<file path="config.mk">
export PLATFORM = ihp-sg13g2
export DESIGN_NAME = ball_motion_scheduler
export DESIGN_NICKNAME = d
export VERILOG_FILES = /design/src/rtl/ball_motion_scheduler.sv
export SDC_FILE = /design/constraint.sdc
export NUM_CORES = 1
export LEC_CHECK = 0
export ABC_AREA = 1
export BUFFER_PORTS_ARGS = -buffer_cell sg13g2_buf_2
export CAP_MARGIN = 40
export CELL_PAD_IN_SITES_DETAIL_PLACEMENT = 2
export CELL_PAD_IN_SITES_GLOBAL_PLACEMENT = 2
export CORE_UTILIZATION = 35
export DETAILED_ROUTE_END_ITERATION = 16
export HOLD_SLACK_MARGIN = 0.03
export PLACE_DENSITY = 0.73
export SLEW_MARGIN = 0
export SYNTH_ARGS = -nofsm -noshare
export SYNTH_HDL_FRONTEND = slang
export SYNTH_SLANG_ARGS = --single-unit
</file>
<file path="constraint.sdc">
create_clock -name clk_50mhz -period 3.3 [get_ports clk_50mhz]
set_input_delay 0.66 -clock clk_50mhz [delete_from_list [all_inputs] [get_ports clk_50mhz]]
set_output_delay 0.66 -clock clk_50mhz [all_outputs]
set_load 0.05 [all_outputs]
</file>
<file path="src/rtl/ball_motion_scheduler.sv">
// ============================================================================
//  Module      : ball_motion_scheduler
//  Description : Per-frame position/velocity sequencer for the metaball
//                renderer. On each v_sync falling edge every ball is stepped
//                through one shared position adder and one shared velocity
//                adder, one axis per cycle. The results are then published to
//                the renderer in a single cycle, so all balls move together.
//                Optional build macro BALL_SCHED_VLIMIT_EN saturates the
//                velocities to [-VMAX, +VMAX].
//  Revision    : 1.0  initial release
// ============================================================================
`default_nettype none

module ball_motion_scheduler #(
    parameter int NUM_BALLS     = 2,
    parameter int SCREEN_WIDTH  = 800,
    parameter int SCREEN_HEIGHT = 600,
    parameter int BALL_SIZE     = 128,
    parameter int VMAX          = 64
) (
    input  logic                    clk_50mhz,
    input  logic                    reset,
    input  logic                    v_sync,
    input  logic                    freeze,
    output logic [10*NUM_BALLS-1:0] ball_x,
    output logic [10*NUM_BALLS-1:0] ball_y,
    output logic                    busy,
    output logic [7:0]              frame_count,
    output logic                    overrun
);

    // ------------------------------------------------------------------------
    // Constants
    // ------------------------------------------------------------------------
    localparam int c_IDX_W = (NUM_BALLS > 1) ? $clog2(NUM_BALLS) : 1;
    localparam logic [c_IDX_W-1:0] c_LAST_IDX = c_IDX_W'(NUM_BALLS - 1);

    // Velocity steers toward the centre of the travel range on each axis.
    localparam logic [9:0] c_X_MID = 10'((SCREEN_WIDTH  - BALL_SIZE) / 2);
    localparam logic [9:0] c_Y_MID = 10'((SCREEN_HEIGHT - BALL_SIZE) / 2);

    localparam logic [9:0] c_VEL_INC = 10'd1;
    localparam logic [9:0] c_VEL_DEC = 10'h3FF;

    localparam logic [1:0] c_IDLE    = 2'd0;
    localparam logic [1:0] c_STEP_X  = 2'd1;
    localparam logic [1:0] c_STEP_Y  = 2'd2;
    localparam logic [1:0] c_PUBLISH = 2'd3;

    // Balls start spread evenly along a diagonal of the travel range.
    function automatic logic [9:0] init_x(input int i);
        return 10'((SCREEN_WIDTH - BALL_SIZE) * (i + 1) / (NUM_BALLS + 1));
    endfunction

    function automatic logic [9:0] init_y(input int i);
        return 10'((SCREEN_HEIGHT - BALL_SIZE) * (NUM_BALLS - i) / (NUM_BALLS + 1));
    endfunction

    // ------------------------------------------------------------------------
    // Signals
    // ------------------------------------------------------------------------
    logic [1:0]         r_state;
    logic [1:0]         w_next_state;
    logic               r_v_sync_q;
    logic               w_start;
    logic               w_launch;
    logic               w_step_x;
    logic               w_step_y;
    logic               w_publish;
    logic [c_IDX_W-1:0] r_idx;

    logic [9:0]         r_x  [NUM_BALLS];
    logic [9:0]         r_y  [NUM_BALLS];
    logic [9:0]         r_vx [NUM_BALLS];
    logic [9:0]         r_vy [NUM_BALLS];

    logic [9:0]         w_pos;
    logic [9:0]         w_vel;
    logic [9:0]         w_mid;
    logic [9:0]         w_pos_next;
    logic [9:0]         w_vel_sum;
    logic [9:0]         w_vel_next;

    // Falling edge of v_sync, gated by freeze, launches a frame update.
    assign w_start  = r_v_sync_q & ~v_sync & ~freeze;
    assign w_launch = w_start & (r_state == c_IDLE);

    // Register v_sync for falling-edge detection.
    always_ff @(posedge clk_50mhz or posedge reset) begin
        if (reset) begin
            r_v_sync_q <= 1'b1;
        end else begin
            r_v_sync_q <= v_sync;
        end
    end

    // ------------------------------------------------------------------------
    // Sequencer FSM
    // ------------------------------------------------------------------------

    // State register.
    always_ff @(posedge clk_50mhz or posedge reset) begin
        if (reset) begin
            r_state <= c_IDLE;
        end else begin
            r_state <= w_next_state;
        end
    end

    // Next-state logic: X then Y for each ball, then a single publish cycle.
    always_comb begin
        w_next_state = r_state;
        case (r_state)
            c_IDLE: begin
                if (w_start) begin
                    w_next_state = c_STEP_X;
                end
            end
            c_STEP_X: begin
                w_next_state = c_STEP_Y;
            end
            c_STEP_Y: begin
                if (r_idx == c_LAST_IDX) begin
                    w_next_state = c_PUBLISH;
                end else begin
                    w_next_state = c_STEP_X;
                end
            end
            default: begin
                w_next_state = c_IDLE;
            end
        endcase
    end

    // State-decoded control strobes and the busy flag.
    always_comb begin
        busy      = (r_state != c_IDLE);
        w_step_x  = (r_state == c_STEP_X);
        w_step_y  = (r_state == c_STEP_Y);
        w_publish = (r_state == c_PUBLISH);
    end

    // Ball index: cleared on launch, advanced after each ball's Y step.
    always_ff @(posedge clk_50mhz or posedge reset) begin
        if (reset) begin
            r_idx <= '0;
        end else if (w_launch) begin
            r_idx <= '0;
        end else if (w_step_y && (r_idx != c_LAST_IDX)) begin
            r_idx <= r_idx + 1'b1;
        end
    end

    // ------------------------------------------------------------------------
    // Shared arithmetic
    // ------------------------------------------------------------------------

    // Operand mux plus the single position adder and single velocity adder.
    // Position moves by velocity/4 (arithmetic shift, rounds toward -inf).
    always_comb begin
        w_pos      = w_step_y ? r_y[r_idx]  : r_x[r_idx];
        w_vel      = w_step_y ? r_vy[r_idx] : r_vx[r_idx];
        w_mid      = w_step_y ? c_Y_MID     : c_X_MID;
        w_pos_next = w_pos + {w_vel[9], w_vel[9], w_vel[9:2]};
        w_vel_sum  = w_vel + ((w_pos_next < w_mid) ? c_VEL_INC : c_VEL_DEC);
    end

`ifdef BALL_SCHED_VLIMIT_EN
    localparam logic [9:0] c_VEL_POS = 10'(VMAX);
    localparam logic [9:0] c_VEL_NEG = 10'(-VMAX);

    // Clamp the updated velocity to [-VMAX, +VMAX].
    always_comb begin
        w_vel_next = w_vel_sum;
        if ($signed(w_vel_sum) > $signed(c_VEL_POS)) begin
            w_vel_next = c_VEL_POS;
        end else if ($signed(w_vel_sum) < $signed(c_VEL_NEG)) begin
            w_vel_next = c_VEL_NEG;
        end
    end
`else
    logic w_unused_vmax;
    assign w_unused_vmax = (VMAX == 0);

    // Velocity wraps freely modulo 1024.
    always_comb begin
        w_vel_next = w_vel_sum;
    end
`endif

    // ------------------------------------------------------------------------
    // Working state
    // ------------------------------------------------------------------------

    // Working positions and velocities, written back one axis per cycle.
    always_ff @(posedge clk_50mhz or posedge reset) begin
        if (reset) begin
            for (int i = 0; i < NUM_BALLS; i++) begin
                r_x[i]  <= init_x(i);
                r_y[i]  <= init_y(i);
                r_vx[i] <= '0;
                r_vy[i] <= '0;
            end
        end else if (w_step_x) begin
            r_x[r_idx]  <= w_pos_next;
            r_vx[r_idx] <= w_vel_next;
        end else if (w_step_y) begin
            r_y[r_idx]  <= w_pos_next;
            r_vy[r_idx] <= w_vel_next;
        end
    end

    // Published positions: copied from the working set in one cycle so the
    // renderer never sees a half-updated frame.
    always_ff @(posedge clk_50mhz or posedge reset) begin
        if (reset) begin
            for (int i = 0; i < NUM_BALLS; i++) begin
                ball_x[10*i +: 10] <= init_x(i);
                ball_y[10*i +: 10] <= init_y(i);
            end
        end else if (w_publish) begin
            for (int i = 0; i < NUM_BALLS; i++) begin
                ball_x[10*i +: 10] <= r_x[i];
                ball_y[10*i +: 10] <= r_y[i];
            end
        end
    end

    // Completed-frame counter and sticky overrun flag.
    always_ff @(posedge clk_50mhz or posedge reset) begin
        if (reset) begin
            frame_count <= '0;
            overrun     <= 1'b0;
        end else begin
            if (w_publish) begin
                frame_count <= frame_count + 8'd1;
            end
            if (w_start && (r_state != c_IDLE)) begin
                overrun <= 1'b1;
            end
        end
    end

endmodule

`default_nettype wire

</file>
# Yosys cells after proc, flatten, opt, wreduce, memory -nomap -nowiden
# Index checks and enable logic that the tools add are counted.
dict set report totals {
  regBits 133
  output_inout_bits 50
  elab_cells 68
  in_bits 4
}
dict set report classes {
  reduce_logical 7
  bitwise 8
  n_addsub 4
  eq_ne 4
  muxes 27
  magnitude_cmp 3
}
# cell count
set ops {}
lappend ops {{10-bit two-way mux} 16}
lappend ops {{20-bit bitwise mux} 4}
lappend ops {{10-bit adder} 2}
lappend ops {{10-bit demux with 1-bit select} 1}
lappend ops {{10-bit by 9-bit < comparator with 1-bit output} 1}
lappend ops {{9-bit two-way mux} 1}
lappend ops {{8-bit by 1-bit adder with 8-bit output, second input constant} 1}
lappend ops {{2-bit case mux with 3 select lines} 1}
lappend ops {{2-bit equality test, second input constant} 2}
lappend ops {{2-bit two-way mux} 2}
lappend ops {{1-bit NOT} 4}
lappend ops {{2-bit nonzero test} 2}
lappend ops {{1-bit AND} 3}
lappend ops {{1-bit logical AND} 3}
lappend ops {{2-bit by 1-bit equality test with 1-bit output, second input constant} 1}
lappend ops {{2-bit >= comparator, second input constant} 1}
lappend ops {{2-bit logical NOT} 1}
lappend ops {{2-bit by 1-bit < comparator with 1-bit output, second input constant} 1}
lappend ops {{1-bit two-way mux} 2}
lappend ops {{2-bit inequality test, second input constant} 1}
lappend ops {{1-bit NOT with 2-bit output} 1}
lappend ops {{2-bit AND reduction} 1}
lappend ops {{1-bit adder, second input constant} 1}

# Depth between registers and ports, before layout
# Gate-level depths: netlist of run 1.
dict set report depth {
  ltp_word 10
  mapped_depth 39
  depth_no_buf 36
}

# Worst setup path before layout of run 1
# Ideal clock, no wire load.
dict set report synth_timing {
  path_kind {reg-to-reg}
  from {reg r_state[1]}
  to {reg r_vx[9] (netlist name)}
  n_path_buf 4
  synth_period_minus_slack_ps 2679
  setup_time_ps 117
  t_arrival_ps 2562
  slack_ps 621
  stages_incl_launch_ff 35
  required_time_ps 3183
  path_cell_list {dfrbpq_1 -> buf_8 -> nand2_2 -> buf_8 -> nor2_2 -> buf_8 -> nand2_2 -> nand3_1 -> nand2_1 -> o21ai_1 -> nand2_1 -> nand2_2 -> nand2_2 -> nand2_2 -> nand2_2 -> nand2_2 -> nand2_2 -> nand2_2 -> xor2_1 -> nand2_2 -> nor3_2 -> nand2b_2 -> nor2_2 -> buf_8 -> inv_8 -> nor2_1 -> nor2_2 -> nand4_1 -> nand2_2 -> nand3_1 -> nand2_2 -> nand3_1 -> nand3_1 -> nand3_1 -> nand2_1}
}
dict set report synth_via {
  elab_chain_cells 7
  word_cells_on_any_way 10
  classes_between {add/sub (2); order compare (1); eq/ne (2); mux (5)}
}
# element line_no
set synth_rtl {}
lappend synth_rtl {{from (decl)} 62} ;# logic [1:0] r_state;
lappend synth_rtl {{from (signal assigned)} 104} ;# r_state <= c_IDLE;
lappend synth_rtl {{from (signal assigned)} 106} ;# r_state <= w_next_state;
lappend synth_rtl {{2-bit equality test} 139} ;# w_step_y = (r_state == c_STEP_Y);
lappend synth_rtl {{10-bit two-way mux (on tied branches)} {161, 162}}
lappend synth_rtl {{10-bit adder} 164} ;# w_pos_next = w_pos + {w_vel[9], w_vel[9], w_vel[9:2]};
lappend synth_rtl {{10-bit by 9-bit < comparator with 1-bit output} 165} ;# w_vel_sum = w_vel + ((w_pos_next < w_mid) ? c_VEL_INC : c_VEL_DEC);
lappend synth_rtl {{10-bit two-way mux} 165}
lappend synth_rtl {{10-bit adder} 165}
lappend synth_rtl {{20-bit bitwise mux} 206} ;# r_vx[r_idx] <= w_vel_next;
lappend synth_rtl {{to (signal, indexed assignment)} 206}
lappend synth_rtl {{to (decl)} 74} ;# logic [9:0] r_vx [NUM_BALLS];
# Several ways; a longest one is shown, not always the timed one.
# A chain may end at the register's enable or synchronous reset.

# Worst setup path in the final report of run 1
dict set report layout_timing {
  from {reg r_state[0]}
  to {reg r_vy[18] (netlist name)}
}
dict set report layout_via {
  elab_chain_cells 7
  word_cells_on_any_way 12
  classes_between {add/sub (2); order compare (1); eq/ne (2); mux (5); bitwise (1); reduce/logical (1)}
}
# element line_no
set layout_rtl {}
lappend layout_rtl {{2-bit equality test} 139}
lappend layout_rtl {{10-bit two-way mux (on tied branches)} {161, 162}}
lappend layout_rtl {{10-bit adder} 164}
lappend layout_rtl {{10-bit by 9-bit < comparator with 1-bit output} 165}
lappend layout_rtl {{10-bit two-way mux} 165}
lappend layout_rtl {{10-bit adder} 165}
lappend layout_rtl {{20-bit bitwise mux} 209} ;# r_vy[r_idx] <= w_vel_next;
lappend layout_rtl {{to (signal, indexed assignment)} 209}
lappend layout_rtl {{to (decl)} 75} ;# logic [9:0] r_vy [NUM_BALLS];
# Several ways; a longest one is shown, not always the timed one.

==> results.cfg, run 1 <==
[yosys]
synth-main-ff-cell = dfrbpq_1
syn_nets = 740
synthMuxAreaShare = 0.0216
netlist_area_um2 = 11800
synth_area_per_cell_um2 = 16.0
syn_inst = 736
seq_area_frac_synth = 0.553
synth_xor_area_frac = 0.0394
synth-compound-area-share = 0.103
synthDistinctLibCells = 32
yosys_register_bits = 133
synth_comb_area_leader = simple AND/OR/NAND/NOR gates
yosys.area_share.simple = 0.216
ys.warnings.count = 1

[drt]
wl_metal3_um = 11700
wl_um = 27400
drc = 0
ant_nets = 0
highest_layer = Metal4
wl_metal2_um = 15400
initialDrtViolationCount = 218
firstDrtPassIters = 4
wire_per_inst_um = 29.7
dr_total_vias = 5562
vias_per_cell = 6.03
wl_metal4_um = 318

[die]
row_count = 48
dieArea_um2 = 47700
tap-cell-count = 0
ioPinCount = 54
die_w_um = 218
core_area_um2 = 33200
fp.dieH_um = 218
initial_utilization = 0.355

[clock_network]
htree_levels = 5
cts_made_buffers = 49
path_clk_slew_ps = 30
hold_buffers = 0
clock_sinks = 133
cts_tree = built
clockRootBuffer = buf_8
cts.path.max_buffers = 3
clk_latency_ps = 380

[timing]
period_needed_ps = 3180
worst_clock_skew_ps = 21.4
drv_slew = 0
finalHoldViolations = 0
fin_tns_setup_ps = 0
period_share = 0.965
finalSetupViolCount = 0
slew_headroom = 0.704
max_freq_mhz = 314
worst_pin_slew_ps = 742
drv_fanout = 1

[setup_path]
worstPathRequired_ps = 3560
cpPeakStageDelay_ps = 210
critical_path_arrival_ps = 3440
critPathSlowestCell = dfrbpq_2
path_max_fanout = 7
cp_common_cell = nand2_2
path_class = reg2reg
worstSetupEndpointType = flop
cp-start-kind = flop

[placement]
io_buffers = 53
place_hpwl_um = 19700
gp_congestion = 0.455

[final_layout]
area_growth_pct = 22.7
final_common_cell = dfrbpq_1
fillCellCount = 2163
drive_above_1_share = 0.180
final_nets = 923
final_cell_mix = dfrbpq_1 (130), nand2_1 (121), buf_1 (98)
antenna_cells = 0

[grt]
grt_use_total = 0.0750
antenna_found_initial = 0
overflow = 0
grt_pass1_wl_um = 41400
grt_max_degree = 17
grt_pass1_vias = 5952

[status]
status = finished with violations
failed_checks = max-fanout violations

[job]
drv_cap = 0

[hold_path]
worst_hold_path_type = reg2reg
## cell families (layout without fill, tap and decap cells)
logic type | Yosys count | after routing
mux | 14 | 14
xor+xnor | 32 | 32
flops | 133 | 133
buf+inv | 113 | 299
simple gates | 314 | 314
compound gates | 130 | 130
## critical path: cells and delay by family, from the launching register on
| family | cells | cell delay (ps) |
|---|---|---|
| compound gates | 3 | 310 |
| xor+xnor | 1 | 170 |
| buf+inv | 6 | 480 |
| flops | 1 | 210 |
| simple gates | 26 | 1900 |
## what timing repair did
action,in CTS,in global routing
endpoints found under the setup margin,16,32
setup buffers,2,32
gates resized for setup,0,27
endpoints found under the hold margin,0,0
pin swaps,1,19
## area by class of cell
| type | count | area, um^2 | share of cell area |
|---|---|---|---|
| sequential | 133 | 6520 | 0.451 |
| multi-input combinational | 490 | 4490 | 0.311 |
| clock buffer | 49 | 1500 | 0.104 |
| timing repair buffer | 169 | 1470 | 0.102 |
| inverter | 76 | 445 | 0.0307 |
| clock inverter | 5 | 27.2 | 0.00188 |
## layer usage
layer	global-route usage	vias to the layer above
Metal3	0.114	45
Metal1	-	2844
Metal2	0.194	2673
Metal5	0	-
Metal4	0	0
## state kept, by name, summed over array words and instances (netlist names)
signal and cells:
r_idx 1, r_v_sync_q 1, ball_y 20, r_x 20, r_y 20, ball_x 20
r_vy 20, overrun 1, r_state 2, frame_count 8, r_vx 20
## final timing paths
path                                          endpoint  cells after the start  slack (ps)                    from
worst max register to register    r_vy[18]$_DFFE_PP0P_                     36         120  r_state[0]$_DFFE_PP0P_
worst max-delay path              r_vy[18]$_DFFE_PP0P_                     36         120  r_state[0]$_DFFE_PP0P_
worst min-delay path               r_vy[0]$_DFFE_PP0P_                      1         280     r_vy[0]$_DFFE_PP0P_
min in group asynchronous       ball_x[19]$_DFFE_PP0P_                      3         740                   reset
worst min register to register     r_vy[0]$_DFFE_PP0P_                      1         280     r_vy[0]$_DFFE_PP0P_
max in group asynchronous       ball_x[12]$_DFFE_PP0P_                      5        1870                   reset
## cell usage after synthesis (all sizes together) (2+ instances only)
cell type	n	share of area
nand2	145	0.095
dfrbpq	133	0.55
nor2	95	0.061
a21oi	76	0.059
inv	76	0.037
o21ai	49	0.038
nand3	48	0.037
buf	37	0.030
xnor2	21	0.026
mux2	14	0.022
xor2	11	0.014
nand2b	10	0.0082
nor2b	6	0.0046
nor3	4	0.0037
a21o	2	0.0022
a221oi	2	0.0025
and2	2	0.0015
nand3b	2	0.0022
## per-stage QoR
stage / setup slack (ps) / area (um^2) / instances / utilization / hold WS, ps
floorplan: 160 / 11800 / 736 / - / 256
global placement: 177 / 12500 / 834 / 0.377 / 269
detailed placement: -103 / 12500 / 834 / 0.377 / 274
CTS: 21.7 / 14100 / 890 / 0.425 / 279
global route: -166 / 14500 / 922 / 0.436 / 283
finish: 117 / 14500 / 922 / 0.436 / 279
Power of run 1 is left out: the tool's default activity adds up to more than one toggle a clock period on the data nets, which glitch-free logic cannot reach.
==> inputs of run 2 (changes only) <==
--- a/config.mk
+++ b/config.mk
@@ -10,6 +10,7 @@
 export CAP_MARGIN = 40
 export CELL_PAD_IN_SITES_DETAIL_PLACEMENT = 2
 export CELL_PAD_IN_SITES_GLOBAL_PLACEMENT = 2
+export CORE_ASPECT_RATIO = 1.4
 export CORE_UTILIZATION = 35
 export DETAILED_ROUTE_END_ITERATION = 16
 export HOLD_SLACK_MARGIN = 0.03
==> run 2 against run 1 <==
The run still ends with max-fanout violations unresolved. Via count grew 0.23%. Sequential cell count is the same. Worst hold slack lost 1.5 ps. Maximum frequency grew 2.1%. Clock skew shrank 15 ps. Non-clock buffer count shrank 4. Utilization shrank 0.47 points. Setup slack gained 66 ps. Critical endpoint is now r_vx[19]$_DFFE_PP0P_. Critical path depth shrank 3. Die area grew 0.38%.
==> results.cfg, run 2 (same netlist as run 1, synthesis figures left out) <==
[drt]
wl_um = 27300
vias_per_cell = 6.07
ant_nets = 0
initialDrtViolationCount = 256
firstDrtPassIters = 5
wl_metal2_um = 16300
wl_metal3_um = 10200
wl_metal4_um = 701
wire_per_inst_um = 29.7
drc = 0
dr_total_vias = 5575

[clock_network]
path_clk_slew_ps = 30
cts_made_buffers = 49
clockRootBuffer = buf_8
cts.path.max_buffers = 3
clock_sinks = 133
cts_tree = built
htree_levels = 5
clk_latency_ps = 360

[die]
die_w_um = 190
row_count = 57
tap-cell-count = 0
dieArea_um2 = 47900
ioPinCount = 54
core_area_um2 = 33300
initial_utilization = 0.354
fp.dieH_um = 252

[timing]
max_freq_mhz = 321
finalHoldViolations = 0
drv_slew = 0
fin_tns_setup_ps = 0
worst_pin_slew_ps = 727
period_share = 0.945
finalSetupViolCount = 0
timing.hold.ws_ps = 278
slew_headroom = 0.710
finalWorstSetupSlack_ps = 183
drv_fanout = 1
period_needed_ps = 3120
worst_clock_skew_ps = 5.91

[setup_path]
worstSetupEndpointType = flop
cp-start-kind = flop
path_class = reg2reg
path_max_fanout = 7
critPathSlowestCell = dfrbpq_1
critical-path-top-delay-family = simple AND/OR/NAND/NOR gates
cpPeakStageDelay_ps = 210
worstPathRequired_ps = 3540
r2r_start = r_idx$_DFFE_PP0P_
startpoint = r_idx$_DFFE_PP0P_
critical_path_arrival_ps = 3360
cp_common_cell = nand2_2
cp_num_buf_inv = 3

[grt]
antenna_found_initial = 0
grt_pass1_wl_um = 42100
overflow = 0
grt_pass1_vias = 5840
grt_max_degree = 17
grt_use_total = 0.0753

[placement]
io_buffers = 53
gp_congestion = 0.450
place_ws_ps = -43.9
place_hpwl_um = 19800

[hold_path]
min_from = r_vy[0]$_DFFE_PP0P_
worst_hold_path_type = reg2reg

[job]
drv_cap = 0

[final_layout]
fillCellCount = 2211
final_cell_mix = dfrbpq_1 (131), nand2_1 (120), buf_1 (96)
area_growth_pct = 21.8
final_common_cell = dfrbpq_1
final_util = 0.431
final_nets = 919
antenna_cells = 0
drive_above_1_share = 0.179

[status]
status = finished with violations
failed_checks = max-fanout violations
[run 2: cell count changes in the layout (fill, tap and decap cells not counted), sizes merged]
cell  previous run  this run
buf            218       214
[run 2: layout make-up]
| class | instances | area [um^2] | area share |
|---|---|---|---|
| sequential | 133 | 6520 | 0.454 |
| multi-input combinational | 490 | 4490 | 0.313 |
| clock buffer | 49 | 1500 | 0.105 |
| timing repair buffer | 165 | 1370 | 0.0953 |
| inverter | 76 | 441 | 0.0307 |
| clock inverter | 5 | 27.2 | 0.00190 |
[run 2: what timing repair did]
action,4_1_cts,5_1_grt
hold buffers,0,0
pin swaps,1,19
setup buffers,1,31
gates resized for setup,0,21
setup endpoints to repair,16,34
[run 2: worst register-to-register path: cells and delay by family (launching register included)]
family | cells | stage delay [ps]
buffers and inverters | 3 | 320
AO/OA/AOI/OAI | 2 | 180
flip-flops | 1 | 210
AND/OR/NAND/NOR | 27 | 2150
XOR/XNOR | 1 | 180
[run 2: path summary, 6_finish.rpt]
path | endpoint | slack, ps | cells after the start
worst max-delay path | r_vx[19]$_DFFE_PP0P_ | 180 | 33
max in group asynchronous | frame_count[0]$_DFFE_PP0P_ | 1840 | 5
min in group asynchronous | r_vx[3]$_DFFE_PP0P_ | 660 | 2
worst min-delay path | r_vy[0]$_DFFE_PP0P_ | 280 | 1
worst max register to register | r_vx[19]$_DFFE_PP0P_ | 180 | 33
worst min register to register | r_vy[0]$_DFFE_PP0P_ | 280 | 1
[run 2: stage by stage]
stage / instances / instance area [um^2]
2_1_floorplan: 736 / 11800
3_3_place_gp: 833 / 12500
3_5_place_dp: 833 / 12500
4_1_cts: 888 / 14100
5_1_grt: 918 / 14400
6_report: 918 / 14400
[run 2: metal layers]
| layer | vias to the layer above | GRT usage | part of all wire |
|---|---|---|---|
| Metal5 | - | 0 | 0 |
| Metal4 | 0 | 0 | 0.026 |
| Metal3 | 69 | 0.100 | 0.38 |
| Metal2 | 2684 | 0.213 | 0.60 |
| Metal1 | 2822 | - | - |
Power of run 2 is left out for the same reason.
